### src/rtl/time_keeper.sv
// time_keeper: time-of-day and alarm counters, alarm ring control and
// registered 24h/12h display values for the downstream display driver.
module time_keeper #(
    parameter int unsigned MFREQ_KHZ    = 1,
    parameter int unsigned RING_SECONDS = 60
) (
    input  logic       mclk,
    input  logic       rst,
    input  logic [1:0] clk_mode,
    input  logic [1:0] timer_mode,
    input  logic [5:0] vButton,
    output logic [4:0] hours,
    output logic [5:0] minutes,
    output logic [5:0] seconds,
    output logic [4:0] alarm_hours,
    output logic [5:0] alarm_minutes,
    output logic       tick_1hz,
    output logic       alarm_ring,
    output logic [4:0] disp_hours,
    output logic [5:0] disp_minutes,
    output logic [5:0] disp_seconds,
    output logic       disp_pm
);

    localparam int unsigned PRESC_W = 32;
    localparam int unsigned DIV     = MFREQ_KHZ * 1000;
    localparam int unsigned RING_W  = (RING_SECONDS > 1) ? $clog2(RING_SECONDS) : 1;

    localparam logic [1:0] MODE_SET_TIME  = 2'd1;
    localparam logic [1:0] MODE_SET_ALARM = 2'd2;

    logic [PRESC_W-1:0] presc;
    logic [RING_W-1:0]  ring_cnt;

    logic       set_time_c;
    logic       set_alarm_c;
    logic       btn_en_c;
    logic       tick_c;
    logic       trig_c;
    logic       cancel_c;
    logic [4:0] hours_nx_c;
    logic [5:0] minutes_nx_c;
    logic [5:0] seconds_nx_c;
    logic [4:0] src_hours_c;
    logic [5:0] src_minutes_c;
    logic [5:0] src_seconds_c;
    logic [4:0] disp_hours_c;
    logic       disp_pm_c;

    // vButton[5] carries nothing for this block.
    logic unused_vbutton;
    assign unused_vbutton = vButton[5];

    // Mode decode, second tick, next time-of-day and alarm trigger/cancel.
    always_comb begin
        set_time_c   = (clk_mode == MODE_SET_TIME);
        set_alarm_c  = (clk_mode == MODE_SET_ALARM);
        btn_en_c     = (timer_mode == 2'd0);
        tick_c       = !set_time_c && (presc == PRESC_W'(DIV - 1));
        hours_nx_c   = hours;
        minutes_nx_c = minutes;
        seconds_nx_c = seconds;

        if (tick_c) begin
            if (seconds == 6'd59) begin
                seconds_nx_c = '0;
                if (minutes == 6'd59) begin
                    minutes_nx_c = '0;
                    hours_nx_c   = (hours == 5'd23) ? '0 : hours + 5'd1;
                end else begin
                    minutes_nx_c = minutes + 6'd1;
                end
            end else begin
                seconds_nx_c = seconds + 6'd1;
            end
        end

        // The prescaler is held in set-time mode, so no tick competes here.
        if (set_time_c && btn_en_c) begin
            if (vButton[0]) minutes_nx_c = (minutes == 6'd59) ? '0 : minutes + 6'd1;
            if (vButton[1]) hours_nx_c   = (hours == 5'd23) ? '0 : hours + 5'd1;
            if (vButton[2]) seconds_nx_c = '0;
        end

        trig_c   = tick_c && vButton[4] && !set_time_c &&
                   (hours_nx_c == alarm_hours) && (minutes_nx_c == alarm_minutes) &&
                   (seconds_nx_c == 6'd0);
        cancel_c = !vButton[4] || set_time_c;
    end

    // Prescaler, time counters, alarm registers and ring state.
    always_ff @(posedge mclk) begin
        if (rst) begin
            presc         <= '0;
            tick_1hz      <= 1'b0;
            hours         <= '0;
            minutes       <= '0;
            seconds       <= '0;
            alarm_hours   <= '0;
            alarm_minutes <= '0;
            alarm_ring    <= 1'b0;
            ring_cnt      <= '0;
        end else begin
            presc    <= (set_time_c || tick_c) ? '0 : presc + PRESC_W'(1);
            tick_1hz <= tick_c;
            hours    <= hours_nx_c;
            minutes  <= minutes_nx_c;
            seconds  <= seconds_nx_c;

            if (set_alarm_c && btn_en_c) begin
                if (vButton[0]) alarm_minutes <= (alarm_minutes == 6'd59) ? '0 : alarm_minutes + 6'd1;
                if (vButton[1]) alarm_hours   <= (alarm_hours == 5'd23) ? '0 : alarm_hours + 5'd1;
            end

            if (cancel_c) begin
                alarm_ring <= 1'b0;
            end else if (trig_c) begin
                alarm_ring <= 1'b1;
                ring_cnt   <= '0;
            end else if (alarm_ring && tick_c) begin
                if (ring_cnt == RING_W'(RING_SECONDS - 1)) begin
                    alarm_ring <= 1'b0;
                end else begin
                    ring_cnt <= ring_cnt + RING_W'(1);
                end
            end
        end
    end

    // Display source selection and 12h conversion.
    always_comb begin
        src_hours_c   = set_alarm_c ? alarm_hours : hours;
        src_minutes_c = set_alarm_c ? alarm_minutes : minutes;
        src_seconds_c = set_alarm_c ? 6'd0 : seconds;
        disp_hours_c  = src_hours_c;
        disp_pm_c     = 1'b0;
        if (vButton[3]) begin
            disp_pm_c = (src_hours_c >= 5'd12);
            if (src_hours_c == 5'd0) begin
                disp_hours_c = 5'd12;
            end else if (src_hours_c > 5'd12) begin
                disp_hours_c = src_hours_c - 5'd12;
            end
        end
    end

    // Display registers, one cycle behind the counters.
    always_ff @(posedge mclk) begin
        if (rst) begin
            disp_hours   <= '0;
            disp_minutes <= '0;
            disp_seconds <= '0;
            disp_pm      <= 1'b0;
        end else begin
            disp_hours   <= disp_hours_c;
            disp_minutes <= src_minutes_c;
            disp_seconds <= src_seconds_c;
            disp_pm      <= disp_pm_c;
        end
    end

endmodule

### config.mk
export PLATFORM = asap7
export DESIGN_NAME = time_keeper
export DESIGN_NICKNAME = d
export VERILOG_FILES = /design/src/rtl/time_keeper.sv
export SDC_FILE = /design/constraint.sdc
export NUM_CORES = 1
export LEC_CHECK = 0
export ABC_CLOCK_PERIOD_IN_PS = 320
export BUFFER_PORTS_ARGS = -buffer_cell BUFx4_ASAP7_75t_R
export CELL_PAD_IN_SITES_DETAIL_PLACEMENT = 1
export CELL_PAD_IN_SITES_GLOBAL_PLACEMENT = 1
export CORE_AREA = 1 1 11.4 19.2
export CORNER = BC
export DETAILED_ROUTE_END_ITERATION = 8
export DIE_AREA = 0 0 12.4 20.2
export PLACE_DENSITY_LB_ADDON = 0.08
export SETUP_SLACK_MARGIN = 2.0
export SKIP_CTS_REPAIR_TIMING = 1
export SLEW_MARGIN = 20
export SYNTH_ARGS = -nofsm -noshare
export SYNTH_HDL_FRONTEND = slang
export SYNTH_SLANG_ARGS = --single-unit
### constraint.sdc
# times in ps, capacitances in fF
create_clock -name mclk -period 320 [get_ports mclk]
set_clock_uncertainty 10 [all_clocks]
set_input_delay 16 -clock mclk [delete_from_list [all_inputs] [get_ports mclk]]
set_output_delay 16 -clock mclk [all_outputs]
set_load 2 [all_outputs]
==> results of run 1 <==
-- registers in the layout, indices dropped and copies added, names as in the netlist --
signal,flops
disp_pm,1
ring_cnt,6
alarm_minutes,6
seconds,6
minutes,6
disp_hours,5
alarm_hours,5
tick_1hz,1
alarm_ring,1
disp_minutes,6
presc,32
hours,5
disp_seconds,6
-- final timing paths --
| check | end | depth (start not counted) | start |
|---|---|---|---|
| worst max-delay path | ring_cnt[2]$_SDFFE_PP0P_ | 10 | presc[4]$_SDFF_PP0_ |
| worst max register to register | ring_cnt[2]$_SDFFE_PP0P_ | 10 | presc[4]$_SDFF_PP0_ |
| worst min register to register | presc[20]$_SDFF_PP0_ | 2 | presc[20]$_SDFF_PP0_ |
| worst min-delay path | ring_cnt[4]$_SDFFE_PP0P_ | 4 | vButton[4] |
-- power by group --
group / internal, mW / total, mW / switching [mW]
Sequential: 0.408 / 0.411 / 0.00300
Combinational: 0.0350 / 0.0730 / 0.0380
Clock: 0.128 / 0.287 / 0.159
Total: 0.571 / 0.771 / 0.200
-- layout make-up --
class                           instances  area, sq um
Tap cell                              134         3.91
Fill cell                            1300         99.1
Clock inverter                          5        0.467
Multi-Input combinational cell        421         42.8
Timing Repair Buffer                  124         11.7
Clock buffer                           11         1.47
Sequential cell                        86         25.1
Inverter                               68         2.97
-- logic make-up after synthesis --
group                     Yosys count
and+or+nand+nor                   293
buffers and inverters             100
AOI/OAI and AO/OA                 110
xor gates and xnor gates           18
DFF                                86
-- placed cells by master, fill, tap and decap left out, types with 2 or more instances in the layout --
| master | count |
|---|---|
| OR3x1 | 41 |
| BUFx3 | 52 |
| NOR3x1 | 5 |
| OR4x1 | 20 |
| XOR2x2 | 6 |
| BUFx4 | 67 |
| OAI21x1 | 10 |
| AND4x1 | 15 |
| BUFx6f | 3 |
| AND3x1 | 61 |
| BUFx2 | 11 |
| OA21x2 | 26 |
| INVx3 | 2 |
| DFFHQNx1 | 84 |
| DFFHQNx2 | 2 |
| AND2x2 | 29 |
| XNOR2x2 | 11 |
| AOI211x1 | 4 |
| NAND2x1 | 43 |
| OA211x2 | 15 |
| AND5x1 | 9 |
| AOI22x1 | 2 |
| INVx1 | 68 |
| AO22x1 | 2 |
| OR5x1 | 8 |
| NOR2x1 | 26 |
| INVx5 | 2 |
| AOI21x1 | 12 |
| OR2x2 | 26 |
| AO21x1 | 27 |
| NAND3x1 | 4 |
| AO32x1 | 8 |
-- worst max-delay path, delay by kind of cell (launching register included) --
family	cells	cell delay, ps
AO/OA/AOI/OAI	4	87
flip-flops	1	47
AND/OR/NAND/NOR	5	129
buffers and inverters	1	21
-- per-stage QoR --
| step | TNS (ps) | cell area (sq um) |
|---|---|---|
| finish | 0 | 88.5 |
| global route | 0 | 88.5 |
| CTS | 0 | 87.5 |
| detailed placement | 0 | 85.6 |
| global placement | 0 | 85.6 |
| floorplan | -43.0 | 73.3 |
-- layer usage --
metal	share of wire, %	vias up
M1	-	2323
M2	33	3122
M3	61	157
M4	3.3	47
M5	2.6	0
M6	0	0
M7	0	-
==> metrics.txt, run 1 <==
post-synthesis compound-gate area fraction around 17%; worst hold margin 1.63 ps; Die H around 20 um; Distinct cells, synth 36; Crit. End Element register; detailed placement HPWL 1460 um; final core occ ~47%; hold crit path type primary input to register; most common cell in the netlist DFFHQNx1; max_cap viols 0; fin cells about 850; total power 771 uW; Total GRT Usage 8.94%; wl on M2 ~600 um; Worst slew margin around three fifths; ys flop type DFFHQNx1; share of cells above drive strength 1 around 37%; asr flop ratio synth 0%; clk slew on worst S/H paths between 20 and 25 ps; top cells by area, synth DFFHQNx1 (34%), AND3x1 (7.4%), NAND2x1 (5.1%); Syn. warnings 1; flop-to-flop setup slack between 5 and 6 ps; Leakage between 60 and 70 nW; VDD IR max about 4.3 mV; Crit Path Category register to register; Routed WL between 1500 and 2000 um; CP peak stage delay approximately 47 ps; length of routed M3 wiring roughly 1100 um; f_max about 3.2 GHz; flops & latches, synth 86; Syn Area/Cell between 0.1 and 0.15 sq um; Clock Tree Buf Depth 2; Num CTS Buffers 9; detailed-route via count about 5600; placed cell count 821; xor/xnor share of the synthesized area under 10%; Post-DRT Antenna Nets 0; CTS tree done; Syn Nets between 600 and 700; largest net degree at the start of global routing 26; Initial Util 39.0%; GR Overflow Total 0; CP Max Fanout 9; Post-Syn Area roughly 73 sq um; Die Wd around 12 um; area grow syn2layout 21.0%; latest clock arrival within the worst-skew pair approximately 51 ps; Tmin final around 310 ps; Final setup viols 0; clk sink count between 80 and 90; Arr. time, crit path 340 ps; RSZ-0062 raised after global routing false; drt pass-1 iters 4; CP startpoint kind register; vias per inst around 6.7; Root Driver BUFx4; slowest CP cell DFFHQNx1; post-synthesis adder-cell area fraction 0%; Max Slew Vio Count 0; post-synth top area cell DFFHQNx1; largest family of logic cells by synthesized area simple AND/OR/NAND/NOR gates; Place WS ~4.8 ps; PwrDens between 8000 and 9000 mW/mm^2; most used cell along the critical path AND4x1; number of remaining DRC errors 0; vias in the first global route 5737; FP Rows 67; wire per inst around 2.1 um; most used routing layer M3; NumNets Final just over 700; routing usage on M2 approximately 16%; period utilization approximately 98%; global-route wire length before repair ~2800 um; worst slew pin tran 130 ps; status completed; grt M4 use ~1.5%; # IOs 60; gp weighted congestion 0.583; number of diodes 0; DRT iter0 DRCs 78; Mapped Cells just over 600; Placeable Area ~190 sq um; final hold violation count 0; # port buffers 58; GRT M3 Usage 22.2%; top cells by instance count after synthesis DFFHQNx1 (86), INVx1 (68), AND3x1 (62); die area between 200 and 300 sq um; htree depth 3; Critical Path RT 346 ps; cell chain of the critical path AND4x1 -> NAND2x1 -> OR5x1 -> BUFx6f -> OA31x2 -> OA21x2 -> OR3x1 -> AND4x1 -> AO32x1 -> AOI21x1; sequential share of the synthesized area around 34%; worst setup margin 5.99 ps; WL M4 60 um; post-synth top area share around a third; simple-gate area share of the yosys netlist a little under two fifths
Note: power is estimated with default switching activity, not from simulation.
==> run 2, diff against run 1 <==
--- a/config.mk
+++ b/config.mk
@@ -7,13 +7,14 @@
 export LEC_CHECK = 0
 export ABC_CLOCK_PERIOD_IN_PS = 320
 export BUFFER_PORTS_ARGS = -buffer_cell BUFx4_ASAP7_75t_R
+export CAP_MARGIN = 40
 export CELL_PAD_IN_SITES_DETAIL_PLACEMENT = 1
 export CELL_PAD_IN_SITES_GLOBAL_PLACEMENT = 1
 export CORE_AREA = 1 1 11.4 19.2
 export CORNER = BC
 export DETAILED_ROUTE_END_ITERATION = 8
 export DIE_AREA = 0 0 12.4 20.2
-export PLACE_DENSITY_LB_ADDON = 0.08
+export PLACE_DENSITY_LB_ADDON = 0.1
 export SETUP_SLACK_MARGIN = 2.0
 export SKIP_CTS_REPAIR_TIMING = 1
 export SLEW_MARGIN = 20
==> metrics.txt, run 2 (synthesized netlist as in run 1, its figures left out) <==
Critical Path RT 346 ps (about the same); vias per inst 6.81 (was 6.65); Final setup viols 0 (unchanged); max_cap viols 0 (unchanged); drt pass-1 iters 4 (unchanged); Tmin final 309 ps (was 314 ps); max FFs per register 32 (unchanged); final hold violation count 0 (unchanged); vias in the first global route 5888 (was 5737); CP startpoint presc[19]$_SDFF_PP0_ (was presc[4]$_SDFF_PP0_); Post-DRT Antenna Nets 0 (unchanged); most used routing layer M3 (unchanged); Die Wd 12.4 um (unchanged); Clock Power Share 34.9% (was 37.2%); Arr. time, crit path 336 ps (was 340 ps); share of cells above drive strength 1 36.9% (was 36.8%); Biggest register presc (unchanged); CP Max Fanout 8 (was 9); routing usage on M2 15.7% (was 16.1%); placed cell count 828 (was 821); detailed-route via count 5815 (was 5649); number of diodes 0 (unchanged); area grow syn2layout 21.3% (was 21.0%); Crit. End Element register (unchanged); CP peak stage delay 41 ps (was 47 ps); GRT M3 Usage 22.7% (was 22.2%); GR Overflow Total 0 (unchanged); share of power burned in registers 55.3% (was 53.3%); clk slew on worst S/H paths 19 ps (was 24 ps); clk sink count 86 (unchanged); detailed placement HPWL 1480 um (was 1460 um); reg-to-reg startpoint presc[19]$_SDFF_PP0_ (was presc[4]$_SDFF_PP0_); RSZ-0062 raised after global routing false (unchanged); NumNets Final 729 (was 722); worst hold margin 2.74 ps (was 1.63 ps); Leakage 63.1 nW (was 62.5 nW); FP Rows 67 (unchanged); CP startpoint kind register (unchanged); global-route wire length before repair 2860 um (was 2850 um); Initial Util 39.0% (unchanged); worst slew pin tran 128 ps (was 130 ps); number of remaining DRC errors 0 (unchanged); Post-DP Area 86.2 sq um (was 85.6 sq um); VDD IR max 3.90 mV (was 4.34 mV); gp weighted congestion 0.584 (was 0.583); grt M4 use 1.70% (was 1.46%); Worst slew margin 59.9% (was 59.3%); htree depth 3 (unchanged); CTS tree done (unchanged); Crit Path Category register to register (unchanged); Num CTS Buffers 9 (unchanged); die area 250 sq um (unchanged); Root Driver BUFx4 (unchanged); hold crit path type primary input to register (unchanged); setup TNS 0 ps (unchanged); cell chain of the critical path AND4x1 -> BUFx3 -> AND3x1 -> AND5x2 -> AO21x1 -> BUFx6f -> AO21x1 -> AOI22x1 -> AND4x1 -> BUFx3 -> AO32x1 -> AOI21x1 (was AND4x1 -> NAND2x1 -> OR5x1 -> BUFx6f -> OA31x2 -> OA21x2 -> OR3x1 -> AND4x1 -> AO32x1 -> AOI21x1); f_max 3.23 GHz (was 3.18 GHz); # IOs 60 (unchanged); wire per inst 2.16 um (was 2.12 um); Comb pwr share 9.8% (was 9.5%); Max Slew Vio Count 0 (unchanged); latest clock arrival within the worst-skew pair 49 ps (was 51 ps); slowest CP cell DFFHQNx1 (unchanged); largest net degree at the start of global routing 33 (was 26); fin area 88.7 sq um (was 88.5 sq um); Hold Path Origin vButton[3] (was vButton[4]); most common cell after layout, fill and taps aside DFFHQNx1 (unchanged); # port buffers 58 (unchanged); PwrDens 8400 mW/mm^2 (was 8710 mW/mm^2); fin cells 854 (was 849); Placeable Area 188 sq um (unchanged); Die H 20.2 um (unchanged); period utilization 96.7% (was 98.1%); Clock Tree Buf Depth 2 (unchanged); Total GRT Usage 9.06% (was 8.94%); Pint 568 uW (was 571 uW); status completed (unchanged); DRT iter0 DRCs 73 (was 78); Sw Share 23.7% (was 26.0%); Sw Pwr 177 uW (was 200 uW); most frequent cells in the layout DFFHQNx1 (86), INVx1 (68), BUFx4 (67) (was DFFHQNx1 (84), INVx1 (68), BUFx4 (67)); Routed WL 1850 um (was 1800 um)
## run 2: per-layer routing
metal  wire length, um  part of all wire [%]
M7                   0                     0
M6                   0                     0
M5                  56                   3.0
M4                  63                   3.4
M3                1110                    60
M2                 619                    33
## run 2: area by class of cell
type | count | area [sq um]
clock buffer | 14 | 1.65
fill | 1290 | 98.9
inverter | 68 | 2.97
multi-input combinational | 421 | 42.8
sequential | 86 | 25.1
tap | 134 | 3.91
timing repair buffer | 131 | 12.3
## run 2: critical path: cells and delay by family (launching register included)
family	cells	cell delay, ps
AO/OA/AOI/OAI	5	83
flip-flops	1	41
buffers and inverters	3	52
AND/OR/NAND/NOR	4	106
## run 2: through the flow
| stage | utilization, % | setup WS, ps | power (mW) |
|---|---|---|---|
| final | 47.3 | 10.5 | 0.745 |
| after global routing | 47.3 | 2.46 | 0.762 |
| after CTS | 46.8 | 6.82 | 0.746 |
| after detailed placement | 45.9 | 4.13 | 0.497 |
| after global placement | 45.9 | 7.13 | 0.497 |
| after floorplan | - | -22.7 | 0.478 |
## run 2: path summary, 6_finish.rpt
| kind | endpoint | slack, ps | depth (start not counted) |
|---|---|---|---|
| max | ring_cnt[3]$_SDFFE_PP0P_ | 11 | 12 |
| min | disp_hours[4]$_SDFF_PP0_ | 3 | 5 |
| max reg2reg | ring_cnt[3]$_SDFFE_PP0P_ | 11 | 12 |
| min reg2reg | presc[20]$_SDFF_PP0_ | 37 | 2 |
## run 2: power by group through the flow
stage,logic [mW],registers (mW),clock network [mW]
after floorplan,0.0516,0.427,0
after global placement,0.0697,0.427,0
after detailed placement,0.0700,0.427,0
after CTS,0.0702,0.412,0.264
after global routing,0.0762,0.411,0.274
final,0.0729,0.412,0.260
==> run 3, diff against run 2 <==
--- a/config.mk
+++ b/config.mk
@@ -14,7 +14,8 @@
 export CORNER = BC
 export DETAILED_ROUTE_END_ITERATION = 8
 export DIE_AREA = 0 0 12.4 20.2
-export PLACE_DENSITY_LB_ADDON = 0.1
+export GPL_TIMING_DRIVEN = 0
+export PLACE_DENSITY = 0.81
 export SETUP_SLACK_MARGIN = 2.0
 export SKIP_CTS_REPAIR_TIMING = 1
 export SLEW_MARGIN = 20
==> metrics.txt, run 3 (synthesized netlist as in run 1, its figures left out) <==
share of cells above drive strength 1 38.5% (was 36.9%); Arr. time, crit path 368 ps (was 336 ps); DRT iter0 DRCs 87 (was 73); cell chain of the critical path BUFx6f -> OR5x2 -> OR5x1 -> OR4x2 -> OR5x1 -> OR4x1 -> OR2x6 -> NOR2x2 -> XNOR2x1 -> AND2x4 (was AND4x1 -> BUFx3 -> AND3x1 -> AND5x2 -> AO21x1 -> BUFx6f -> AO21x1 -> AOI22x1 -> AND4x1 -> BUFx3 -> AO32x1 -> AOI21x1); Clock Tree Buf Depth 2 (unchanged); failing checks setup timing; largest net degree at the start of global routing 14 (was 33); PwrDens 8910 mW/mm^2 (was 8400 mW/mm^2); latest clock arrival within the worst-skew pair 50 ps (was 49 ps); max FFs per register 32 (unchanged); global-route wire length before repair 2800 um (was 2860 um); most used cell along the critical path OR5x1; Routed WL 1840 um (was 1850 um); Final setup viols 2 (was 0); Initial Util 39.0% (unchanged); Post-DP Area 82.9 sq um (was 86.2 sq um); most common cell after layout, fill and taps aside DFFHQNx1 (unchanged); Max Slew Vio Count 0 (unchanged); # port buffers 56 (was 58); RSZ-0062 raised after global routing true (was false); hold crit path type primary input to register (unchanged); detailed placement HPWL 1440 um (was 1480 um); # IOs 60 (unchanged); NumNets Final 725 (was 729); die area 250 sq um (unchanged); vias per inst 6.91 (was 6.81); area grow syn2layout 21.2% (was 21.3%); CP startpoint kind register (unchanged); VDD IR max 4.48 mV (was 3.90 mV); Die Wd 12.4 um (unchanged); worst setup margin -15.0 ps (was 10.5 ps); most frequent cells in the layout DFFHQNx1 (79), INVx1 (68), BUFx4 (65) (was DFFHQNx1 (86), INVx1 (68), BUFx4 (67)); number of remaining DRC errors 0 (unchanged); detailed-route via count 5877 (was 5815); Num CTS Buffers 9 (unchanged); clk slew on worst S/H paths 21 ps (was 19 ps); CTS tree done (unchanged); drt pass-1 iters 4 (unchanged); Biggest register presc (unchanged); worst slew pin tran 54.9 ps (was 128 ps); placed cell count 797 (was 828); fin cells 851 (was 854); Tmin final 335 ps (was 309 ps); FP Rows 67 (unchanged); Crit Path Category register to register (unchanged); Worst slew margin 82.8% (was 59.9%); number of diodes 0 (unchanged); Leakage 61.9 nW (was 63.1 nW); Place WS -45.0 ps (was 4.13 ps); vias in the first global route 5698 (was 5888); wire per inst 2.16 um (about the same); Total GRT Usage 8.76% (was 9.06%); final hold violation count 0 (unchanged); Critical Path RT 353 ps (was 346 ps); GR Overflow Total 0 (unchanged); f_max 2.99 GHz (was 3.23 GHz); max_cap viols 0 (unchanged); slowest CP cell OR5x1 (was DFFHQNx1); Die H 20.2 um (unchanged); fin area 88.6 sq um (was 88.7 sq um); Post-DRT Antenna Nets 0 (unchanged); Crit. End Element register (unchanged); CP Max Fanout 7 (was 8); Root Driver BUFx4 (unchanged); final core occ 47.2% (was 47.3%); period utilization 105% (was 96.7%); htree depth 3 (unchanged); status finished, violations left (was completed); Placeable Area 188 sq um (unchanged); CP peak stage delay 41 ps (about the same); clk sink count 86 (unchanged); gp weighted congestion 0.601 (was 0.584)
==> run 3: final timing paths <==
| kind | slack, ps | to | depth (start not counted) | startpoint |
|---|---|---|---|---|
| setup / recovery | -15 | presc[31]$_SDFF_PP0_ | 10 | presc[0]$_SDFF_PP0_ |
| hold / removal | 1 | alarm_minutes[0]$_SDFFE_PP0P_ | 4 | clk_mode[1] |
| setup reg to reg | -15 | presc[31]$_SDFF_PP0_ | 10 | presc[0]$_SDFF_PP0_ |
| hold reg to reg | 38 | presc[28]$_SDFF_PP0_ | 2 | presc[28]$_SDFF_PP0_ |
==> run 3: final cells by class <==
class	count	area, sq um
well taps	134	3.91
clock buffers	14	1.97
multi-input cells	421	43.1
repair buffers	95	8.95
plain buffers	32	2.45
fillers	1290	99.0
clock inverters	1	0.0729
inverters	68	2.97
flip-flops and latches	86	25.2
==> run 3: worst max-delay path, delay by kind of cell, from the launching register on <==
kind / cells / cell delay, ps
buffers and inverters: 1 / 16
XOR/XNOR: 1 / 17
AND/OR/NAND/NOR: 8 / 243
flip-flops: 1 / 40
==> run 3: where the power goes <==
group / switching, mW / total (mW) / internal [mW] / leakage [nW]
clock network: 0.141 / 0.301 / 0.160 / 1.73
registers: 0.00252 / 0.411 / 0.408 / 14.5
logic: 0.0403 / 0.0772 / 0.0368 / 45.7
==> run 3: metal layers <==
layer / part of all wire [%] / GRT usage, % / vias to the layer above / wire length (um)
M1: - / - / 2329 / -
M2: 32 / 14.9 / 3240 / 580
M3: 60 / 21.8 / 248 / 1100
M4: 4.6 / 1.86 / 60 / 85
M5: 3.7 / 2.97 / 0 / 67
M6: 0 / 0 / 0 / 0
M7: 0 / 0 / - / 0
==> run 3: per-stage QoR <==
step	total power, mW	hold WS (ps)	setup TNS, ps
after floorplan	0.478	6.01	-43.0
after global placement	0.497	27.7	-136
after detailed placement	0.498	28.1	-167
after CTS	0.785	-26.3	-130
after global routing	0.805	0.956	-41.7
final	0.789	1.26	-26.7
